<file path="src/rtl/soe_error_accumulator_if.sv">
// Bus bundle for soe_error_accumulator: run control, the compared vector stream,
// run status and the counter readout port.
//   master : harness/host side (drives start/abort/max_cycles, vectors, rd_req/rd_idx)
//   slave  : accumulator side (drives busy/done/cycle_cnt, rd_ack/rd_data)
interface soe_error_accumulator_if #(
    parameter int unsigned NUM_OUT = 7,
    parameter int unsigned CNT_W   = 32,
    parameter int unsigned CYC_W   = 32
);
    localparam int unsigned IDX_W = (NUM_OUT > 1) ? $clog2(NUM_OUT) : 1;

    logic               start;
    logic               abort;
    logic [CYC_W-1:0]   max_cycles;
    logic               out_valid;
    logic [NUM_OUT-1:0] out_dut;
    logic [NUM_OUT-1:0] out_golden;
    logic               busy;
    logic               done;
    logic [CYC_W-1:0]   cycle_cnt;
    logic               rd_req;
    logic [IDX_W-1:0]   rd_idx;
    logic               rd_ack;
    logic [CNT_W-1:0]   rd_data;

    modport master (
        output start, abort, max_cycles, out_valid, out_dut, out_golden, rd_req, rd_idx,
        input  busy, done, cycle_cnt, rd_ack, rd_data
    );

    modport slave (
        input  start, abort, max_cycles, out_valid, out_dut, out_golden, rd_req, rd_idx,
        output busy, done, cycle_cnt, rd_ack, rd_data
    );
endinterface

</file>
<file path="src/rtl/soe_error_accumulator.sv">
// Result end of the fault-emulation harness: compares DUT against golden outputs on
// every valid vector of a run and keeps a saturating mismatch (SoE) counter per output
// bit, then holds the counters for host readout.
// Ports:
//   clk    - single clock, posedge
//   rst_n  - synchronous active-low reset
//   bus    - slave side of soe_error_accumulator_if (control, vectors, status, readout)
module soe_error_accumulator #(
    parameter int unsigned NUM_OUT = 7,
    parameter int unsigned CNT_W   = 32,
    parameter int unsigned CYC_W   = 32
) (
    input  logic                   clk,
    input  logic                   rst_n,
    soe_error_accumulator_if.slave bus
);
    localparam int unsigned      IDX_W   = (NUM_OUT > 1) ? $clog2(NUM_OUT) : 1;
    localparam logic [CNT_W-1:0] CNT_MAX = '1;

    typedef enum logic [1:0] {
        ST_IDLE = 2'd0,
        ST_RUN  = 2'd1,
        ST_DONE = 2'd2
    } state_t;

    state_t             state_q;
    state_t             state_d;
    logic               clear_c;
    logic               count_c;
    logic [CYC_W-1:0]   max_q;
    logic [CYC_W-1:0]   cycle_q;
    logic [CYC_W-1:0]   cycle_inc_c;
    logic [NUM_OUT-1:0] miss_c;
    logic [CNT_W-1:0]   soe_q [NUM_OUT];
    logic [CNT_W-1:0]   rd_sel_c;
    logic               busy_q;
    logic               done_q;
    logic               rd_ack_q;
    logic [CNT_W-1:0]   rd_data_q;

    assign cycle_inc_c = cycle_q + CYC_W'(1);
    assign miss_c      = bus.out_dut ^ bus.out_golden;

    // State register
    always_ff @(posedge clk) begin
        if (!rst_n) begin
            state_q <= ST_IDLE;
        end else begin
            state_q <= state_d;
        end
    end

    // Next state and datapath strobes
    always_comb begin
        state_d = state_q;
        clear_c = 1'b0;
        count_c = 1'b0;
        case (state_q)
            ST_IDLE, ST_DONE: begin
                if (bus.start) begin
                    clear_c = 1'b1;
                    state_d = (bus.max_cycles == '0) ? ST_DONE : ST_RUN;
                end
            end
            ST_RUN: begin
                if (bus.out_valid) begin
                    count_c = 1'b1;
                    // The vector that reaches the limit is itself counted.
                    if (cycle_inc_c == max_q) begin
                        state_d = ST_DONE;
                    end
                end
                if (bus.abort) begin
                    state_d = ST_DONE;
                end
            end
            default: state_d = ST_IDLE;
        endcase
    end

    // Run limit, vector counter and per-bit saturating SoE counters
    always_ff @(posedge clk) begin
        if (!rst_n) begin
            max_q   <= '0;
            cycle_q <= '0;
            for (int i = 0; i < int'(NUM_OUT); i++) begin
                soe_q[i] <= '0;
            end
        end else if (clear_c) begin
            max_q   <= bus.max_cycles;
            cycle_q <= '0;
            for (int i = 0; i < int'(NUM_OUT); i++) begin
                soe_q[i] <= '0;
            end
        end else if (count_c) begin
            cycle_q <= cycle_inc_c;
            for (int i = 0; i < int'(NUM_OUT); i++) begin
                if (miss_c[i] && (soe_q[i] != CNT_MAX)) begin
                    soe_q[i] <= soe_q[i] + CNT_W'(1);
                end
            end
        end
    end

    // Status flags decode the registered state, so they trail it by one cycle
    always_ff @(posedge clk) begin
        if (!rst_n) begin
            busy_q <= 1'b0;
            done_q <= 1'b0;
        end else begin
            busy_q <= (state_q == ST_RUN);
            done_q <= (state_q == ST_DONE);
        end
    end

    // Readout select; indices past the last counter read as zero
    always_comb begin
        rd_sel_c = '0;
        for (int i = 0; i < int'(NUM_OUT); i++) begin
            if (bus.rd_idx == IDX_W'(i)) begin
                rd_sel_c = soe_q[i];
            end
        end
    end

    // Readout register: returns the pre-increment value, holds when idle
    always_ff @(posedge clk) begin
        if (!rst_n) begin
            rd_ack_q  <= 1'b0;
            rd_data_q <= '0;
        end else begin
            rd_ack_q <= bus.rd_req;
            if (bus.rd_req) begin
                rd_data_q <= rd_sel_c;
            end
        end
    end

    assign bus.busy      = busy_q;
    assign bus.done      = done_q;
    assign bus.cycle_cnt = cycle_q;
    assign bus.rd_ack    = rd_ack_q;
    assign bus.rd_data   = rd_data_q;

endmodule

</file>
<file path="src/flat_wrapper.sv">
// flat-port wrapper written by rule: the top's interface ports become plain ports
module soe_error_accumulator_flat 
#(
    parameter int unsigned NUM_OUT = 7,
    parameter int unsigned CNT_W   = 32,
    parameter int unsigned CYC_W   = 32
)
  (clk, rst_n, bus_start, bus_abort, bus_max_cycles, bus_out_valid, bus_out_dut, bus_out_golden, bus_rd_req, bus_rd_idx, bus_busy, bus_done, bus_cycle_cnt, bus_rd_ack, bus_rd_data);
  soe_error_accumulator_if #(.NUM_OUT(NUM_OUT), .CNT_W(CNT_W), .CYC_W(CYC_W)) bus_i ();
  input  logic clk;
  input  logic rst_n;
  input wire logic [$bits(bus_i.start)-1:0] bus_start;
  input wire logic [$bits(bus_i.abort)-1:0] bus_abort;
  input wire logic [$bits(bus_i.max_cycles)-1:0] bus_max_cycles;
  input wire logic [$bits(bus_i.out_valid)-1:0] bus_out_valid;
  input wire logic [$bits(bus_i.out_dut)-1:0] bus_out_dut;
  input wire logic [$bits(bus_i.out_golden)-1:0] bus_out_golden;
  input wire logic [$bits(bus_i.rd_req)-1:0] bus_rd_req;
  input wire logic [$bits(bus_i.rd_idx)-1:0] bus_rd_idx;
  output wire logic [$bits(bus_i.busy)-1:0] bus_busy;
  output wire logic [$bits(bus_i.done)-1:0] bus_done;
  output wire logic [$bits(bus_i.cycle_cnt)-1:0] bus_cycle_cnt;
  output wire logic [$bits(bus_i.rd_ack)-1:0] bus_rd_ack;
  output wire logic [$bits(bus_i.rd_data)-1:0] bus_rd_data;
  assign bus_i.start = bus_start;
  assign bus_i.abort = bus_abort;
  assign bus_i.max_cycles = bus_max_cycles;
  assign bus_i.out_valid = bus_out_valid;
  assign bus_i.out_dut = bus_out_dut;
  assign bus_i.out_golden = bus_out_golden;
  assign bus_i.rd_req = bus_rd_req;
  assign bus_i.rd_idx = bus_rd_idx;
  assign bus_busy = bus_i.busy;
  assign bus_done = bus_i.done;
  assign bus_cycle_cnt = bus_i.cycle_cnt;
  assign bus_rd_ack = bus_i.rd_ack;
  assign bus_rd_data = bus_i.rd_data;
  soe_error_accumulator #(.NUM_OUT(NUM_OUT), .CNT_W(CNT_W), .CYC_W(CYC_W)) u_core (.clk(clk), .rst_n(rst_n), .bus(bus_i));
endmodule
</file>
<file path="config.mk">
export PLATFORM = asap7
export DESIGN_NAME = soe_error_accumulator_flat
export DESIGN_NICKNAME = d
export VERILOG_FILES = /design/src/rtl/soe_error_accumulator_if.sv /design/src/rtl/soe_error_accumulator.sv /design/src/flat_wrapper.sv
export SDC_FILE = /design/constraint.sdc
export NUM_CORES = 1
export LEC_CHECK = 0
export BUFFER_PORTS_ARGS = -buffer_cell BUFx2_ASAP7_75t_R
export CORE_AREA = 2.5 2.5 26.8 27
export CORNER = BC
export CTS_BUF_LIST = BUFx8_ASAP7_75t_R
export CTS_CLUSTER_DIAMETER = 30
export DETAILED_ROUTE_END_ITERATION = 10
export DIE_AREA = 0 0 29.3 29.5
export PLACE_DENSITY = 0.62
export SETUP_SLACK_MARGIN = 15.0
export SLEW_MARGIN = 25
export SYNTH_ARGS = -nofsm -noshare
export SYNTH_HDL_FRONTEND = slang
export SYNTH_SLANG_ARGS = --single-unit
</file>
<file path="constraint.sdc">
# times in ps, capacitances in fF
create_clock -name clk -period 300 [get_ports clk]
set_input_delay 0 -clock clk [delete_from_list [all_inputs] [get_ports clk]]
set_output_delay 0 -clock clk [all_outputs]
set_load 0.5 [all_outputs]
</file>
* After elaboration in Yosys (flattened, before gate mapping) *
Memory sizes are Yosys's and may differ from the RTL's.
Cells that the tools add are included.

operators by class
  add/sub/neg operators = 8
  mux-type cells = 70
  reduce and logical (&&, ||, !) cells = 13
  equal/unequal tests = 19
  bitwise logic cells = 16

operator list
  operator                                              count
  2-to-1 mux 32 bit                                     21
  adder 32 x 1 -> 32 bit (second input constant)        8
  != test 32 bit (second input constant)                7
  2-to-1 mux 1 bit                                      43
  equality test 32 bit                                  1
  zero test 32 bit                                      1
  OR 1 bit                                              14
  2-to-1 mux 2 bit                                      5
  equality test 3 bit (second input constant)           3
  logical AND 1 bit                                     7
  bitwise XOR 7 bit                                     1
  equality test 3 x 2 -> 1 bit (second input constant)  2
  case mux 2 bit (2 select lines)                       1
  OR reduction 2 bit                                    2
  equality test 3 x 1 -> 1 bit (second input constant)  1
  zero test 3 bit                                       1
  != test 3 x 2 -> 1 bit (second input constant)        1
  != test 3 bit (second input constant)                 1
  AND reduction 3 bit                                   1
  equality test 2 x 1 -> 1 bit (second input constant)  1
  equality test 2 bit (second input constant)           1
  zero test 2 bit                                       1
  != test 2 bit (second input constant)                 1
  inverter 1 bit                                        1

word-level totals
  RAM bits = 224
  memories kept = 1
  flip-flop bits (word level) = 101
  output and inout port bits = 67

memory list
  name          depth  width  read ports  clocked after memory_dff  write ports  RTL line                     RTL
  u_core.soe_q  7      32     7           0                         7            soe_error_accumulator.sv:34  logic [CNT_W-1:0] soe_q [NUM_OUT];

* Depth between registers and ports, before layout *
Gate-level depths: netlist (run 1).

  depth in word-level cells = 8
  mapped depth = 11

* Worst setup path before layout (run 1) *
No wires, ideal clock.

  path kind = register -> register
  start = mem u_core.soe_q[5][2]
  end = mem u_core.soe_q[5][27]
  data required time = 284.9 ps
  stages on the path, launching flop included = 11
  library setup time = 15.1 ps
  buffers on the path = 2
  arrival time = 305.9 ps
  path slack = -21.0 ps
  path through = DFFHQNx1 OR5x1 BUFx3 OR4x2 OR5x1 OR5x1 NAND2x2 AND2x4 BUFx6f AO21x1 OA21x2

RTL lines
  what             RTL line
  start, declared  soe_error_accumulator.sv:34

==> results.tsv, run 1 <==
stage	metric	value	unit
route	first drt pass iteration count	4	
run_status	outcome	finished clean	
cells_and_area	Reg area	94.8	µm²
worst_setup_path	crit path kind	register to register	
worst_setup_path	reg2reg end	u_core.soe_q[5][13]	
timing	Tcrit/Tclk final	0.943	
worst_setup_path	most frequent CP cell	OR5x1	
synth	Mapped Area	262	µm²
global_route	pin count of the biggest net entering global routing	48	
timing	Hold Violations, Final	0	
timing	fin crit period	283	ps
worst_setup_path	CP max stage cell	OR5x2	
worst_setup_path	CP bufs+invs	1	
cells_and_area	area grow syn2layout	19.2	%
route	Vias	21400	
global_route	Tot GR Track Use	0.0941	
clocking	clock latency on the worst-skew pair	66	ps
synth	Mapped Nets	2101	
timing	Setup violations, final	0	
floorplanning	Floorplan Core Area	589	µm²
min_path	HP Class	input port to register	
timing	fmax	3530	MHz
clocking	Worst-path clk slew	12	ps
synth	prevailing post-synth register cell	DFFHQNx1	
run	maxcap violations	0	
floorplanning	Ports	122	
route	drt wl/cell	2.62	µm
pwr	static leakage	213	nW
min_path	Hold EP	u_core.state_q[0]	
floorplanning	Die Ht	29.5	µm
timing	clock skew	4.88	ps
pwr	maximum VDD drop	3.76	mV
floorplanning	chip width	29.3	µm
synth	register bit total from synthesis	325	
worst_setup_path	Critical Path RT	353	ps
global_route	vias in the first global route	18800	
worst_setup_path	nature of the critical path endpoint	register	
synth	count leader, synth	DFFHQNx1	
cells_and_area	antenna cells	0	
worst_setup_path	reg2reg path depth	8	
synth	post-synth top area cell	DFFHQNx1	
worst_setup_path	launch point of the worst reg-to-reg path	u_core.soe_q[5][4]	
min_path	hold path depth	7	
cells_and_area	Fillers	3007	
clocking	Clock Tree Buf Depth	3	
global_route	global-route wire length before repair	10.5	mm
route	DRC	0	
synth	ys async rst share	0	
synth	post-synthesis cell type count	38	
synth	post-synthesis sequential area ratio	0.362	
clocking	Root Driver	BUFx8	
timing	Hold Slack	4.94	ps
cells_and_area	share of post-route cells with drive strength above 1	0.427	
timing	measured slew at the worst slew-check pin	140	ps
floorplanning	Initial Util	0.444	
synth	Yosys warning count	1	
placed_design	Post-DP HPWL	5.17	mm
route	Initial DRC Count	495	
synth	Synth area leaders	DFFHQNx1 (36%), OAI21x1 (5.8%), OR3x1 (5.5%)	
worst_setup_path	Worst Path Max Fanout	5	
worst_setup_path	r2r setup slk	17	ps
worst_setup_path	max incr delay on CP	49	ps
synth	syn avg cell area	0.128	µm²
worst_setup_path	worst path cell trace	OR5x1 > OR4x2 > OR5x1 > OR5x2 > AO21x2 > BUFx6f > AND2x2 > OAI22x1	
worst_setup_path	Crit path max-delay family	simple AND/OR/NAND/NOR gates	
synth	Post-Syn Instances	2046	
floorplanning	FP Rows	90	
route	vias per cell	7.92	
placed_design	number of buffers added on ports	121	
clocking	CTS tree	done	
pwr	PwrDens	12200	nW/µm²
route	antenna viol nets, final	0	
cells_and_area	nets@finish	2551	
route	drt total wl	7.10	mm
timing	Worst slew margin	0.563	
clocking	H-tree lvl count	2	
placed_design	GP Congestion	0.615	
floorplanning	die area	864	µm²
worst_setup_path	critical path launch point type	register	
global_route	total gr overflow	0	
synth	commonest cells in the synthesized netlist	DFFHQNx1 (325), INVx1 (212), OR3x1 (166), OAI21x1 (130), AO21x1 (117)	
clocking	Num CTS Buffers	42	
clocking	# clock sinks	325	
timing	Slew Limit Fails	0	
cells_and_area	area occupied by multi-input gates	149	µm²
min_path	hold path startpoint	bus_abort	
synth	Synth top area share	0.362	
worst_setup_path	critical path data arrival time	336	ps
timing	setup TNS	0	ps
timing	RSZ-0062 raised after global routing	yes	
==> layout by cell type (no fill, tap or decap), drive strengths merged, types with 6 or more instances in the layout <==
master and count:
BUF 591, DFFHQN 325, INV 231, OR3 169, OAI21 131, AO21 117, OR4 100, OA211 99
AND3 96, NAND2 82, OA21 77, OR2 72, AND2 69, OAI22 67, XOR2 46, OR5 43
NOR2 42, AO22 36, XNOR2 35, OA22 32, AOI21 28, AO32 10, NOR3 8, AND4 6
==> tightest hold or removal path, stage by stage <==
cell and delay (ps):
BUFx2 10, BUFx2 12, BUFx2 12, BUFx2 14, INVx1 5, BUFx2 13
AO31x2 14
==> through the flow <==
step	instance area (µm²)	utilization	total power [mW]	setup WS, ps	std cells
2_1_floorplan	264	-	2.21	-20.3	2046
3_3_place_gp	283	0.481	2.32	7.31	2399
3_5_place_dp	283	0.481	2.32	3.50	2399
4_1_cts	308	0.523	3.80	14.2	2670
5_1_grt	312	0.529	3.89	12.7	2705
6_report	312	0.529	3.80	17.1	2705
==> report_power, final <==
part	total [mW]	internal, mW	leakage (nW)	switching, mW
clock	1.45	0.825	8.71	0.628
combinational	0.561	0.293	151	0.268
sequential	1.79	1.73	53.5	0.0582
==> sequential cells by signal, summed over array words and instances (netlist names) <==
name and count:
u_core.bus.cycle_cnt 32, u_core.bus.done 1, u_core.max_q 32, u_core.bus.busy 1
u_core.soe_q 224, u_core.bus.rd_ack 1, u_core.state_q 2, u_core.bus.rd_data 32
==> area by class of cell <==
| cell class | instances | share of cell area |
|---|---|---|
| clock inverters | 19 | 0.00318 |
| flip-flops and latches | 325 | 0.304 |
| inverters | 212 | 0.0297 |
| well taps | 180 | 0.0168 |
| repair buffers | 537 | 0.138 |
| multi-input cells | 1378 | 0.478 |
| clock buffers | 54 | 0.0303 |
==> timing repair <==
action	CTS	global route
setup endpoints to repair	17	54
gates resized for setup	5	15
hold buffers	193	0
endpoints found under the hold margin	52	0
setup buffers	5	30
gates cloned	0	5
pin swaps	2	23
==> cells by family (layout without fill, tap and decap cells) <==
kind of cell / after synthesis / count (layout) / share of synthesized area
AO/OA/AOI/OAI: 608 / 609 / 0.270
buffers and inverters: 347 / 822 / 0.0750
flip-flops: 325 / 325 / 0.362
AND/OR/NAND/NOR: 685 / 688 / 0.243
XOR/XNOR: 81 / 81 / 0.0496
==> how the worst max path moves through the flow <==
stage,end,cells after the start,slack [ps],start
after floorplan,u_core.soe_q[5][21],10,-20,u_core.soe_q[5][2]
after global placement,u_core.soe_q[6][23],8,7,u_core.soe_q[6][2]
after detailed placement,u_core.soe_q[6][8],8,4,u_core.soe_q[6][2]
after CTS,u_core.soe_q[0][14],8,14,u_core.soe_q[0][2]
after global routing,u_core.soe_q[5][28],8,13,u_core.soe_q[5][4]
final,u_core.soe_q[5][13],8,17,u_core.soe_q[5][4]
==> layer usage <==
metal / GRT usage / routed length, µm / vias up
M7: 0.00129 / 11 / -
M6: 0 / 1 / 4
M5: 0.0215 / 240 / 4
M2: 0.225 / 2790 / 11800
M4: 0.0210 / 695 / 170
M3: 0.188 / 3360 / 1231
M1: - / - / 8214
No activity file was read; power rests on OpenSTA's default activity.
==> run 2, diff against run 1 <==
Settings changed: CORE_AREA 2.5 2.5 26.8 27 to 2 2 26.3 26.5, DIE_AREA 0 0 29.3 29.5 to 0 0 28.3 28.5.
==> run 2 against run 1 <==
Global-route usage grew 0.57 points. Worst setup slack lost 1.4 ps. Clock skew is 1.1 ps higher. Utilization is essentially flat. Wire length fell by 0.68%. Sequential cell count stayed put. Final cell count shrank 0.26%. Sequential power is essentially flat. Total power grew 0.44%. Largest cell class unchanged.
==> results.tsv, run 2 (synthesis gave the netlist of run 1 again) <==
stage	metric	value	unit	change
worst_setup_path	launch point of the worst reg-to-reg path	u_core.soe_q[5][4]		
cells_and_area	nets@finish	2541		-0.39%
floorplanning	chip width	28.3	µm	-3.4%
timing	fin crit period	284	ps	+1.42 ps
placed_design	GP Congestion	0.596		-3.1%
cells_and_area	most frequent cells in the layout	DFFHQNx1 (320), BUFx2 (315), INVx1 (220)		
worst_setup_path	max incr delay on CP	46	ps	-3 ps
pwr	maximum VDD drop	3.77	mV	+0.26%
clocking	Worst-path clk slew	12	ps	about the same
clocking	clock latency on the worst-skew pair	68	ps	about the same
min_path	hold path startpoint	bus_rd_req		
timing	measured slew at the worst slew-check pin	135	ps	-4.97 ps
timing	clock skew	6.03	ps	+1.14 ps
floorplanning	FP Rows	90		unchanged
floorplanning	Die Ht	28.5	µm	-3.4%
floorplanning	Floorplan Core Area	589	µm²	unchanged
min_path	HP Class	input port to register		
placed_design	Setup Slack @ Placement	10.7	ps	+7.19 ps
cells_and_area	Largest register FFs	224		unchanged
clocking	Clock Tree Buf Depth	3		unchanged
placed_design	Post-DP HPWL	5.15	mm	-0.52%
route	vias per cell	7.94		+0.15%
global_route	global-route wire length before repair	10.4	mm	-0.67%
worst_setup_path	worst path cell trace	OR5x1 > OR4x2 > OR5x1 > OR5x1 > AO21x1 > BUFx2 > AO21x1 > NAND2x1		
run	maxcap violations	0		unchanged
timing	setup ws final	15.7	ps	-1.42 ps
route	first drt pass iteration count	4		unchanged
pwr	static leakage	213	nW	-0.21%
timing	Hold Violations, Final	0		unchanged
cells_and_area	Finished Layout Cells	2698		-0.26%
worst_setup_path	Critical Path Start	u_core.soe_q[5][4]		
timing	fmax	3520	MHz	-0.50%
worst_setup_path	CP bufs+invs	1		unchanged
worst_setup_path	critical path data arrival time	343	ps	+7 ps
worst_setup_path	nature of the critical path endpoint	register		
cells_and_area	share of post-route cells with drive strength above 1	0.424		-0.00278
timing	Slew Limit Fails	0		unchanged
worst_setup_path	Worst Path Max Fanout	4		-1
worst_setup_path	crit path kind	register to register		
timing	RSZ-0062 raised after global routing	yes		
cells_and_area	Top reg by flops	u_core.soe_q		
worst_setup_path	Crit path max-delay family	simple AND/OR/NAND/NOR gates		
clocking	CTS tree	done		
clocking	Root Driver	BUFx8		
clocking	# clock sinks	325		unchanged
placed_design	area of placed instances	284	µm²	about the same
global_route	Tot GR Track Use	0.0997		+0.00567
route	drt total wl	7.05	mm	-0.68%
cells_and_area	post-route cell area	312	µm²	about the same
route	Initial DRC Count	611		+23%
worst_setup_path	Critical Path RT	358	ps	+5 ps
cells_and_area	area grow syn2layout	19.2	%	about the same
global_route	pin count of the biggest net entering global routing	45		-6.3%
timing	Tcrit/Tclk final	0.948		+0.00472
placed_design	Inst Count DP	2400		+0.042%
worst_setup_path	CP max stage cell	OR5x1		
timing	Hold Slack	4.43	ps	-0.513 ps
cells_and_area	antenna cells	0		unchanged
worst_setup_path	r2r setup slk	16	ps	about the same
run_status	outcome	finished clean		
global_route	total gr overflow	0		unchanged
floorplanning	Initial Util	0.444		unchanged
route	drt wl/cell	2.61	µm	-0.42%
cells_and_area	most common cell after layout, fill and taps aside	DFFHQNx1		
pwr	PwrDens	12200	nW/µm²	+0.42%
floorplanning	die area	807	µm²	-6.7%
global_route	vias in the first global route	18900		+0.39%
worst_setup_path	critical path launch point type	register		
timing	Worst slew margin	0.578		+0.0155
worst_setup_path	most frequent CP cell	OR5x1		
timing	Setup violations, final	0		unchanged
placed_design	number of buffers added on ports	121		unchanged
route	DRC	0		unchanged
clocking	Num CTS Buffers	41		-2.4%
clocking	H-tree lvl count	2		unchanged
route	antenna viol nets, final	0		unchanged
route	Vias	21400		-0.11%
floorplanning	Ports	122		unchanged
run 2: worst register-to-register path, stage delays in order (launching register included):
cell      delay [ps]
DFFHQNx1          39
OR5x1             40
OR4x2             34
OR5x1             38
OR5x1             46
AO21x1            27
BUFx2             25
AO21x1            19
NAND2x1            8
run 2: routing by layer:
metal | wire length (µm) | vias up | GRT usage
M1 | - | 8195 | -
M2 | 2750 | 11800 | 0.241
M3 | 3370 | 1229 | 0.197
M4 | 722 | 186 | 0.0254
M5 | 209 | 2 | 0.0217
M6 | 0 | 0 | 0
M7 | 0 | - | 0
run 2: final timing paths:
| kind | cells after the start | endpoint |
|---|---|---|
| hold / removal | 2 | u_core.bus.rd_data[22] |
| setup / recovery | 8 | u_core.soe_q[5][24] |
| hold reg to reg | 1 | u_core.soe_q[2][31] |
| setup reg to reg | 8 | u_core.soe_q[5][24] |
run 2: report_power, final:
group,internal (mW),switching (mW)
Combinational,0.294,0.267
Clock,0.818,0.649
Sequential,1.73,0.0609
run 2: final cells by class:
class                   instances  area, µm²
repair buffers                528       42.6
flip-flops and latches        325       94.8
clock buffers                  53       9.27
fillers                      2922        277
inverters                     212       9.27
clock inverters                22       1.53
well taps                     180       5.25
multi-input cells            1378        149
run 2: per-stage QoR:
| stage | setup TNS, ps | utilization | power [mW] |
|---|---|---|---|
| 2_1_floorplan | -362 | - | 2.21 |
| 3_3_place_gp | 0 | 0.481 | 2.32 |
| 3_5_place_dp | 0 | 0.481 | 2.33 |
| 4_1_cts | 0 | 0.524 | 3.81 |
| 5_1_grt | 0 | 0.529 | 3.91 |
| 6_report | 0 | 0.529 | 3.82 |
run 2: timing repair:
action / CTS / global route
setup buffers: 4 / 20
cloned: 0 / 6
endpoints found under the setup margin: 10 / 49
pin swaps: 3 / 19
hold endpoints to repair: 58 / 0
hold buffers: 193 / 0
gates resized for setup: 1 / 15
==> run 3, diff against run 2 <==
Settings changed: PLACE_DENSITY 0.62 to 0.66, SKIP_CTS_REPAIR_TIMING from default to 1.
==> run 3 against run 2 <==
Sequential share of layout area is 0.18 points higher. Fmax is 0.67% higher. Global-route usage is 0.51 points lower. Clock skew is 0.47 ps lower. Total power is 4.5% lower. Count of clock-buffer cells in the layout is 9 lower. Clock power is 12% lower. Wire length is 2.4% lower. Non-clock buffer count is 8 higher. Utilization is 0.32 points lower. Critical endpoint is now u_core.soe_q[3][27].
==> results.tsv, run 3 (synthesis gave the netlist of run 1 again) <==
stage	metric	value	unit	change
route	drt wl/cell	2.55	µm	-2.4%
worst_setup_path	worst path cell trace	OR5x1 > OR3x2 > OR4x2 > OAI21x1 > BUFx3 > AO21x1 > OR3x1 > XOR2x2 > AND2x2		
placed_design	GP Congestion	0.608		+2.0%
clocking	Root Driver	BUFx8		
cells_and_area	share of post-route cells with drive strength above 1	0.419		-0.00477
route	vias per cell	7.99		+0.62%
floorplanning	FP Rows	90		unchanged
pwr	maximum VDD drop	4.46	mV	+18%
cells_and_area	post-route cell area	310	µm²	-0.60%
worst_setup_path	max incr delay on CP	41	ps	-4 ps
timing	Worst slew margin	0.477		-0.101
route	DRT M2 WL	2.56	mm	-6.7%
worst_setup_path	CP max stage cell	OR5x1		
timing	fin crit period	282	ps	-1.89 ps
floorplanning	Ports	122		unchanged
clocking	Worst-path clk slew	12	ps	about the same
worst_setup_path	CP bufs+invs	1		unchanged
timing	fmax	3540	MHz	+0.67%
clocking	H-tree lvl count	2		unchanged
route	Vias	21500		+0.62%
clocking	# clock sinks	325		unchanged
clocking	Clock Tree Buf Depth	3		unchanged
cells_and_area	most common cell after layout, fill and taps aside	DFFHQNx1		
route	antenna viol nets, final	0		unchanged
route	Highest Signal Layer	M6		
worst_setup_path	Critical Path Start	u_core.soe_q[3][4]		
worst_setup_path	Crit path max-delay family	simple AND/OR/NAND/NOR gates		
worst_setup_path	cell count along the critical path	9		+1
floorplanning	chip width	28.3	µm	unchanged
clocking	CTS tree	done		
worst_setup_path	Worst setup endpoint	u_core.soe_q[3][27]		
worst_setup_path	critical path launch point type	register		
timing	Setup violations, final	0		unchanged
worst_setup_path	r2r setup slk	18	ps	+2 ps
timing	RSZ-0062 raised after global routing	yes		
clocking	Num CTS Buffers	40		-2.4%
pwr	Sw Share	0.258		+0.00226
global_route	total gr overflow	0		unchanged
run_status	outcome	finished clean		
cells_and_area	antenna cells	0		unchanged
pwr	Gate power share	0.154		+0.007
worst_setup_path	reg2reg end	u_core.soe_q[3][27]		
run	maxcap violations	0		unchanged
worst_setup_path	reg2reg path depth	9		+1
pwr	PwrDens	11800	nW/µm²	-3.9%
global_route	vias in the first global route	18000		-5.0%
route	first drt pass iteration count	4		unchanged
worst_setup_path	launch point of the worst reg-to-reg path	u_core.soe_q[3][4]		
timing	Hold Violations, Final	0		unchanged
floorplanning	Floorplan Core Area	589	µm²	unchanged
cells_and_area	Top reg by flops	u_core.soe_q		
worst_setup_path	crit path kind	register to register		
pwr	Internal Pwr Total	2.71	mW	-4.8%
route	M4 WL	725	µm	+0.42%
floorplanning	die area	807	µm²	unchanged
global_route	pin count of the biggest net entering global routing	66		+47%
placed_design	area of placed instances	285	µm²	+0.38%
timing	Tcrit/Tclk final	0.941		-0.00631
min_path	HP Class	input port to register		
timing	clock skew	5.56	ps	-0.470 ps
cells_and_area	area grow syn2layout	18.5	%	
timing	setup TNS	0	ps	unchanged
clocking	clock latency on the worst-skew pair	67	ps	about the same
worst_setup_path	critical path data arrival time	338	ps	-4 ps
pwr	Psw	0.941	mW	-3.6%
cells_and_area	Largest register FFs	224		unchanged
cells_and_area	most frequent cells in the layout	DFFHQNx1 (320), BUFx2 (313), INVx1 (232)		
pwr	static leakage	212	nW	-0.43%
min_path	hold path depth	4		+2
worst_setup_path	Worst Path Max Fanout	6		+2
global_route	Tot GR Track Use	0.0946		-0.00510
global_route	global-route wire length before repair	9.93	mm	-4.6%
timing	Slew Limit Fails	0		unchanged
worst_setup_path	Critical Path RT	356	ps	-2 ps
route	drt total wl	6.88	mm	-2.4%
floorplanning	Die Ht	28.5	µm	unchanged
worst_setup_path	nature of the critical path endpoint	register		
cells_and_area	nets@finish	2545		+0.16%
pwr	Seq pwr share	0.490		+0.021
pwr	power share of the clock group	0.356		-0.028
route	Initial DRC Count	612		+0.16%
route	WL M3	3.36	mm	-0.45%
timing	measured slew at the worst slew-check pin	167	ps	+32.5 ps
placed_design	number of buffers added on ports	121		unchanged
route	DRC	0		unchanged
placed_design	Post-DP HPWL	5.05	mm	-2.0%
floorplanning	Initial Util	0.444		unchanged
-- run 3: changes by cell type in the layout (fill, tap and decap cells not counted), moves of 2 or more --
| cell | delta |
|---|---|
| BUFx3 | +13 |
| INVx1 | +12 |
| BUFx8 | -9 |
| INVx2 | -7 |
| AND2x4 | -3 |
| BUFx2 | -2 |
| BUFx6f | -2 |
-- run 3: area by class of cell --
class,count,area (µm²)
tap,180,5.25
fill,2915,279
inverter,212,9.27
timing repair buffer,536,43.2
sequential,325,94.8
clock buffer,44,7.70
multi-input combinational,1375,148
clock inverter,26,1.33
-- run 3: through the flow --
stage | cells | power, mW | hold WS [ps] | util | setup WS (ps)
2_1_floorplan | 2046 | 2.21 | 4.38 | - | -20.3
3_3_place_gp | 2413 | 2.32 | 17.1 | 0.483 | 9.40
3_5_place_dp | 2413 | 2.33 | 17.2 | 0.483 | 7.15
4_1_cts | 2483 | 3.59 | -54.9 | 0.498 | 9.20
5_1_grt | 2698 | 3.74 | 1.89 | 0.526 | 12.8
6_report | 2698 | 3.65 | 3.90 | 0.526 | 17.6
-- run 3: layer usage --
metal	vias up	track usage
M6	0	0
M1	8198	-
M3	1310	0.187
M5	2	0.0213
M2	11800	0.229
M4	193	0.0221
M7	-	0
-- run 3: how the worst min path moves through the flow --
| stage | from | endpoint | slack [ps] |
|---|---|---|---|
| after floorplan | bus_max_cycles[10] | u_core.max_q[10] | 4 |
| after global placement | bus_max_cycles[8] | u_core.max_q[8] | 17 |
| after detailed placement | bus_max_cycles[0] | u_core.max_q[0] | 17 |
| after CTS | bus_max_cycles[30] | u_core.max_q[30] | -55 |
| after global routing | bus_out_valid | u_core.bus.cycle_cnt[29] | 2 |
| final | bus_out_valid | u_core.bus.cycle_cnt[29] | 4 |
-- run 3: power groups by stage --
stage,Combinational (mW),Sequential [mW],Clock [mW]
after CTS,0.493,1.79,1.31
after global routing,0.583,1.79,1.37
after floorplan,0.368,1.84,0
after global placement,0.488,1.84,0
after detailed placement,0.492,1.84,0
final,0.562,1.79,1.30
-- run 3: tightest hold or removal path: cells and delay by family --
| kind | cells | cell delay [ps] |
|---|---|---|
| AND/OR/NAND/NOR | 1 | 16 |
| AO/OA/AOI/OAI | 1 | 26 |
| buffers and inverters | 2 | 37 |
